<file path="src/rtl/btn_event_pkg.sv">
// btn_event_pkg: shared FSM state encoding and counter width for the button decoder
package btn_event_pkg;
  localparam int CNT_W = 32;
  typedef enum logic [2:0] {
    IDLE,
    PRESSED,
    LONG_HELD,
    WAIT_SECOND,
    SECOND_PRESSED
  } state_e;
endpackage

</file>
<file path="src/rtl/btn_edge_detect.sv">
// btn_edge_detect: registers the button level and flags its rising and falling edges
module btn_edge_detect (
  input  logic clk,
  input  logic rst_n,
  input  logic btn_level,
  output logic btn_q,
  output logic rise,
  output logic fall
);
  logic btn_d;
  // next level is simply the incoming sample
  always_comb btn_d = btn_level;
  // one-cycle delayed copy used as the edge reference
  always_ff @(posedge clk or negedge rst_n)
    if (!rst_n) btn_q <= 1'b0;
    else btn_q <= btn_d;
  assign rise = btn_level & ~btn_q;
  assign fall = ~btn_level & btn_q;
endmodule

</file>
<file path="src/rtl/btn_event_decoder.sv">
// btn_event_decoder: turns a clean button level into press/release/short/long/double-click pulses
module btn_event_decoder
  import btn_event_pkg::*;
#(
  parameter int CLK_FREQ  = 125000000,
  parameter int LONG_MS   = 1000,
  parameter int DOUBLE_MS = 300
) (
  input  logic clk,
  input  logic rst_n,
  input  logic btn_level,
  output logic press_pulse,
  output logic release_pulse,
  output logic short_press,
  output logic long_press,
  output logic double_click,
  output logic held
);
  localparam logic [CNT_W-1:0] LONG_CNT = CNT_W'((CLK_FREQ / 1000) * LONG_MS);
  localparam logic [CNT_W-1:0] DBL_CNT  = CNT_W'((CLK_FREQ / 1000) * DOUBLE_MS);

  if (LONG_CNT < 2 || DBL_CNT < 2) begin : g_bad_cfg
    $error("btn_event_decoder: LONG_CNT and DBL_CNT must both be >= 2");
  end

  logic btn_q, rise, fall;
  state_e state_q, state_d;
  logic [CNT_W-1:0] cnt_q, cnt_d, cnt_inc;
  logic press_pulse_q, press_pulse_d;
  logic release_pulse_q, release_pulse_d;
  logic short_press_q, short_press_d;
  logic long_press_q, long_press_d;
  logic double_click_q, double_click_d;

  btn_edge_detect u_edge (
    .clk      (clk),
    .rst_n    (rst_n),
    .btn_level(btn_level),
    .btn_q    (btn_q),
    .rise     (rise),
    .fall     (fall)
  );

  assign cnt_inc = (&cnt_q) ? cnt_q : cnt_q + CNT_W'(1);

  // next state, counter and event pulses; edges take priority over timeouts
  always_comb begin
    state_d         = state_q;
    cnt_d           = cnt_q;
    press_pulse_d   = 1'b0;
    release_pulse_d = 1'b0;
    short_press_d   = 1'b0;
    long_press_d    = 1'b0;
    double_click_d  = 1'b0;
    case (state_q)
      IDLE:
        if (rise) begin
          state_d       = PRESSED;
          cnt_d         = '0;
          press_pulse_d = 1'b1;
        end
      PRESSED:
        if (fall) begin
          state_d         = WAIT_SECOND;
          cnt_d           = '0;
          release_pulse_d = 1'b1;
        end else if (cnt_q == LONG_CNT - CNT_W'(1)) begin
          state_d      = LONG_HELD;
          cnt_d        = '0;
          long_press_d = 1'b1;
        end else cnt_d = cnt_inc;
      LONG_HELD:
        if (fall) begin
          state_d         = IDLE;
          cnt_d           = '0;
          release_pulse_d = 1'b1;
        end
      WAIT_SECOND:
        if (rise) begin
          state_d        = SECOND_PRESSED;
          cnt_d          = '0;
          press_pulse_d  = 1'b1;
          double_click_d = 1'b1;
        end else if (cnt_q == DBL_CNT - CNT_W'(1)) begin
          state_d       = IDLE;
          cnt_d         = '0;
          short_press_d = 1'b1;
        end else cnt_d = cnt_inc;
      SECOND_PRESSED:
        if (fall) begin
          state_d         = IDLE;
          cnt_d           = '0;
          release_pulse_d = 1'b1;
        end
      default: begin
        state_d = IDLE;
        cnt_d   = '0;
      end
    endcase
  end

  // state, counter and registered event outputs
  always_ff @(posedge clk or negedge rst_n)
    if (!rst_n) begin
      state_q         <= IDLE;
      cnt_q           <= '0;
      press_pulse_q   <= 1'b0;
      release_pulse_q <= 1'b0;
      short_press_q   <= 1'b0;
      long_press_q    <= 1'b0;
      double_click_q  <= 1'b0;
    end else begin
      state_q         <= state_d;
      cnt_q           <= cnt_d;
      press_pulse_q   <= press_pulse_d;
      release_pulse_q <= release_pulse_d;
      short_press_q   <= short_press_d;
      long_press_q    <= long_press_d;
      double_click_q  <= double_click_d;
    end

  assign press_pulse   = press_pulse_q;
  assign release_pulse = release_pulse_q;
  assign short_press   = short_press_q;
  assign long_press    = long_press_q;
  assign double_click  = double_click_q;
  assign held          = btn_q;
endmodule

</file>
<file path="config.mk">
export PLATFORM = ihp-sg13g2
export DESIGN_NAME = btn_event_decoder
export DESIGN_NICKNAME = d
export VERILOG_FILES = /design/src/rtl/btn_event_pkg.sv /design/src/rtl/btn_edge_detect.sv /design/src/rtl/btn_event_decoder.sv
export SDC_FILE = /design/constraint.sdc
export NUM_CORES = 1
export LEC_CHECK = 0
export BUFFER_PORTS_ARGS = -buffer_cell sg13g2_buf_2
export CAP_MARGIN = 20
export CORE_UTILIZATION = 55
export DETAILED_ROUTE_END_ITERATION = 6
export PLACE_DENSITY = 0.75
export SLEW_MARGIN = 20
export SYNTH_ARGS = -nofsm -noshare
export SYNTH_HDL_FRONTEND = slang
export SYNTH_SLANG_ARGS = --single-unit
</file>
<file path="constraint.sdc">
create_clock -name clk -period 2 [get_ports clk]
set_input_delay 0.3 -clock clk [delete_from_list [all_inputs] [get_ports clk]]
set_output_delay 0.3 -clock clk [all_outputs]
set_load 0.005 [all_outputs]
</file>
==> flow_summary_export.csv, run 1 <==
group,metric,value,unit
status,status,"finished, final reports clean",
routing,vias,2664,
sta,hold_violations,0,
die,dieArea,16500,sq um
die,tapCellCount,0,
synthesis,synth_area_leaders,"dfrbpq_1 (42%), o21ai_1 (8.7%), nand2_1 (5.9%)",
global_routing,antenna_found_initial,0,
cts,cts_hold_buf,0,
sta,relSlewSlack,80.4,%
routing,remaining_drc_errors,0,
place,io_buffers,8,
die,rows,24,
routing,drt_iter0_drc,183,
routing,dr_wl_metal4,662,um
setup_path,arrival,1790,ps
sta,fmax,586,MHz
pwr,total_power,2.12,mW
synthesis,synthTopCellsByCount,"o21ai_1 (46), dfrbpq_1 (41), nand2_1 (39)",
sta,finalMaxSlewViolations,0,
die,dieHeight,128,um
synthesis,synth_top_cell_by_area,"dfrbpq_1",
cts,clock_path_buffers,2,
die,ios,9,
min_path,hp-class,"input port to register",
synthesis,synth_seq_cells,41,
global_routing,track_usage,8.38,%
cts,postCtsSetupRepairBufs,0,
routing,metal3_length,4.29,mm
cts,cts.htree.levels,3,
synthesis,yosysMostFrequentCell,"o21ai_1",
setup_path,endpoint_kind,"register",
setup_path,crit_fanout,8,
flow_run,maxCapViolations,0,
sta,fin_crit,1710,ps
cts,clk_pin_slew,50,ps
cts,clk_latency,240,ps
synthesis,ys_warn_count,1,
sta,timing_worst_slew_pin_value,492,ps
synthesis,ys_seq_area_share,42.0,%
routing,dr.pass1.iters,4,
sta,fin_setup_tns,0,ps
global_routing,grt_pass1_vias,2573,
die,initial_utilization,57.0,%
synthesis,netlist_instances,345,
cts,cts_made_buffers,9,
global_routing,grt_pass1_wl,15.5,mm
layout,drive_gt1_share,5.76,%
synthesis,syn_area,4790,sq um
sta,rsz0062_at_grt,"false",
setup_path,critical_path_class,"register to register",
synthesis,synth.distinct_cells,29,
sta,drv_fanout,0,
cts,cts_tree,"done",
setup_path,cp.required,2090,ps
setup_path,cp-start-kind,"register",
layout,n_fill_cell,467,
sta,final.period_utilization,85.3,%
synthesis,syn_nets,348,
cts,cts_root_buf,"buf_4",
die,die_w,128,um
layout,syn2layout_area_growth,5.91,%
pwr,cellLeakagePower,227,nW
layout,diodes,0,
routing,wl_per_cell,24.4,um
routing,wl_metal2,4.35,mm
synthesis,syn_area_per_cell,13.9,sq um
die,core,8400,sq um
layout,multi_input_area,2480,sq um
pwr,power.density,419,nW/um^2
sta,setup_viol,0,
cts,cts_resized,0,
synthesis,ys.flop_type,"dfrbpq_1",
routing,detail-route-antenna-nets,0,
synthesis,synth_top_area_share,42.0,%
routing,via_per_inst,6.97,
layout,seq_area,2010,sq um
pwr,ir_worst_vdd,4.53,mV
global_routing,grt_start_max_net_pins,9,
global_routing,overflow,0,
place,place_congestion,0.491,
layout,final_nets,380,
place,dp_hpwl,7.05,mm
sta,skew,9.26,ps
cts,numClockSinks,41,
routing,routed_wl,9.32,mm
## cell usage in the layout, fill, tap and decap left out, drive strengths merged, types with 3 or more instances in the layout
| master | instances |
|---|---|
| dfrbpq | 41 |
| nor3 | 9 |
| a21o | 3 |
| buf | 48 |
| nor4 | 12 |
| or2 | 4 |
| nand3 | 24 |
| o21ai | 46 |
| nor2 | 30 |
| and3 | 4 |
| a21oi | 27 |
| inv | 27 |
| nand4 | 19 |
| a221oi | 5 |
| and2 | 10 |
| a22oi | 12 |
| nor2b | 8 |
| nand2b | 7 |
| nand2 | 39 |
## per-stage QoR
stage | util (%) | hold slack (ps) | cells | setup slack, ps | instance area (sq um)
2_1_floorplan | - | 286 | 345 | 594 | 4790
3_3_place_gp | 58.3 | 308 | 366 | 313 | 4900
3_5_place_dp | 58.3 | 307 | 366 | 293 | 4900
4_1_cts | 60.3 | 147 | 382 | 297 | 5070
5_1_grt | 60.3 | 128 | 382 | 107 | 5070
6_report | 60.3 | 160 | 382 | 295 | 5070
## state kept, by name (all words and copies together) (netlist names)
signal         count
cnt_q             32
release_pulse      1
double_click       1
state_q            3
press_pulse        1
short_press        1
u_edge.btn_q       1
long_press         1
## final timing paths
path | from | to | slack, ps | cells after the start
setup / recovery | cnt_q[11]$_DFFE_PN0P_ | cnt_q[15]$_DFFE_PN0P_ | 290 | 7
hold / removal | btn_level | u_edge.btn_q$_DFF_PN0_ | 160 | 1
setup reg to reg | cnt_q[11]$_DFFE_PN0P_ | cnt_q[15]$_DFFE_PN0P_ | 290 | 7
hold reg to reg | cnt_q[28]$_DFFE_PN0P_ | cnt_q[28]$_DFFE_PN0P_ | 330 | 2
max in group asynchronous | rst_n | state_q[0]$_DFFE_PN0P_ | 1230 | 3
min in group asynchronous | rst_n | cnt_q[28]$_DFFE_PN0P_ | 310 | 1
## logic make-up after synthesis
kind of cell / count (synthesis) / synth area share [%]
AND/OR/NAND/NOR: 171 / 32.2
AO/OA/AOI/OAI: 93 / 19.1
flip-flops: 41 / 42.0
buffers and inverters: 38 / 6.14
XOR/XNOR: 2 / 0.607
## worst max-delay path, stage by stage (launching register included)
cell,delay [ps]
dfrbpq_1,270
nand4_1,250
nor4_2,210
and2_1,210
and3_1,280
buf_2,170
a21oi_1,50
o21ai_1,130
## routing by layer
metal | global-route usage (%) | share of wire, % | up-vias
Metal5 | 0.0225 | 0.24 | -
Metal4 | 0.436 | 7.1 | 2
Metal3 | 13.2 | 46 | 98
Metal2 | 20.8 | 47 | 1232
Metal1 | - | - | 1332
## power by group
group	total (mW)	internal [mW]	switching (mW)
Clock	0.378	0.176	0.202
Combinational	0.509	0.155	0.354
Sequential	1.24	1.19	0.0502
Total	2.12	1.52	0.606
## area by class of cell
class	count	share of cell area, %
Clock inverter	7	0.752
Sequential cell	41	39.6
Multi-Input combinational cell	266	49.0
Timing Repair Buffer	39	5.91
Inverter	20	2.15
Clock buffer	9	2.58
Power figures use the tool's default switching activity.
==> inputs of run 2 (changes only) <==
CTS_BUF_LIST = sg13g2_buf_16   (was default)
==> flow_summary_export.csv, run 2 (synthesized netlist as in run 1, its figures left out) <==
group,metric,value,unit
die,initial_utilization,57.0,%
global_routing,antenna_found_initial,0,
cts,clk_latency,160,ps
layout,diodes,0,
setup_path,arrival,1750,ps
cts,clock_path_buffers,2,
sta,fmax,581,MHz
layout,largest_reg_flops,32,
cts,numClockSinks,41,
global_routing,grt_start_max_net_pins,9,
routing,via_per_inst,7.01,
flow_run,maxCapViolations,0,
sta,relSlewSlack,80.9,%
cts,cts_root_buf,"buf_16",
sta,whs,237,ps
setup_path,cp-start-kind,"register",
cts,postCtsSetupRepairBufs,0,
routing,dr.pass1.iters,4,
min_path,hp-class,"input port to register",
sta,skew,2.37,ps
sta,drv_fanout,0,
routing,wl_per_cell,24.4,um
pwr,cellLeakagePower,220,nW
layout,drive_gt1_share,5.76,%
cts,cts_tree,"done",
place,pre_cts_ws,293,ps
die,die_w,128,um
sta,setup_viol,0,
place,dpl-instance-area,4900,sq um
die,dieHeight,128,um
die,core,8400,sq um
routing,vias,2679,
die,ios,9,
place,io_buffers,8,
layout,finalInstanceArea,5350,sq um
global_routing,overflow,0,
cts,cts.htree.levels,3,
layout,final_cell_mix,"o21ai_1 (46), dfrbpq_1 (41), nand2_1 (39)",
layout,final_cells,382,
sta,fin_setup_tns,0,ps
setup_path,crit_fanout,6,
layout,n_fill_cell,439,
routing,remaining_drc_errors,0,
place,dp_hpwl,7.05,mm
sta,fin_crit,1720,ps
global_routing,grt_pass1_vias,2530,
sta,final.period_utilization,86.1,%
pwr,pwr-share-seq,46.0,%
place,placed_cells,366,
setup_path,reg2reg_depth,6,
sta,layout_setup_ws,279,ps
pwr,combPwrFrac,19.0,%
layout,largest_register,"cnt_q",
layout,fin_util,63.6,%
pwr,swShare,25.6,%
sta,hold_violations,0,
cts,cts_hold_buf,0,
global_routing,grt_pass1_wl,15.6,mm
pwr,power.density,506,nW/um^2
cts,clk_pin_slew,20,ps
pwr,switching_power,0.692,mW
pwr,ir_worst_vdd,4.74,mV
cts,cts_made_buffers,9,
cts,cts_resized,0,
layout,mostFrequentLayoutCell,"o21ai_1",
routing,drt_iter0_drc,207,
pwr,total_power,2.70,mW
layout,syn2layout_area_growth,11.7,%
global_routing,track_usage,8.44,%
pwr,intPower,2.01,mW
die,tapCellCount,0,
sta,finalMaxSlewViolations,0,
sta,timing_worst_slew_pin_value,478,ps
die,dieArea,16500,sq um
die,rows,24,
setup_path,endpoint_kind,"register",
setup_path,cp.required,2030,ps
min_path,hold-path-cell-count,1,
pwr,clock_power_share,35.0,%
layout,top_regs,"cnt_q x32, state_q x3",
setup_path,critical_path_class,"register to register",
routing,routed_wl,9.33,mm
layout,final_nets,380,
routing,detail-route-antenna-nets,0,
status,status,"finished, final reports clean",
sta,rsz0062_at_grt,"false",
place,place_congestion,0.491,
-- run 2: layer usage --
layer | track usage (%) | share of wire, % | wire length (um)
Metal2 | 21.2 | 47 | 4430
Metal3 | 13.3 | 45 | 4230
Metal4 | 0.233 | 7.0 | 651
Metal5 | 0 | 0.19 | 18
-- run 2: layout make-up --
cell class / count / area, sq um / area share [%]
inverters: 20 / 109 / 2.04
flip-flops and latches: 41 / 2010 / 37.6
clock buffers: 9 / 408 / 7.63
multi-input cells: 266 / 2480 / 46.5
repair buffers: 39 / 299 / 5.60
clock inverters: 7 / 38.1 / 0.713
-- run 2: worst max-delay path, stage by stage (launching register included) --
cell and delay [ps]:
dfrbpq_1 200, nor4_1 260, nand4_1 210, nor4_2 280, a21oi_1 260, nor2_1 270
o21ai_1 110
-- run 2: final timing paths --
kind / from / to / slack [ps]
worst min register to register: cnt_q[28]$_DFFE_PN0P_ / cnt_q[28]$_DFFE_PN0P_ / 320
min in group asynchronous: rst_n / cnt_q[11]$_DFFE_PN0P_ / 370
worst min-delay path: btn_level / u_edge.btn_q$_DFF_PN0_ / 240
worst max-delay path: cnt_q[27]$_DFFE_PN0P_ / cnt_q[12]$_DFFE_PN0P_ / 280
max in group asynchronous: rst_n / state_q[0]$_DFFE_PN0P_ / 1170
worst max register to register: cnt_q[27]$_DFFE_PN0P_ / cnt_q[12]$_DFFE_PN0P_ / 280
-- run 2: power groups by stage --
stage	clock network (mW)	registers [mW]	logic, mW
6_report	0.946	1.24	0.515
3_3_place_gp	0	1.25	0.494
5_1_grt	0.990	1.25	0.575
2_1_floorplan	0	1.23	0.357
3_5_place_dp	0	1.25	0.502
4_1_cts	0.957	1.24	0.511
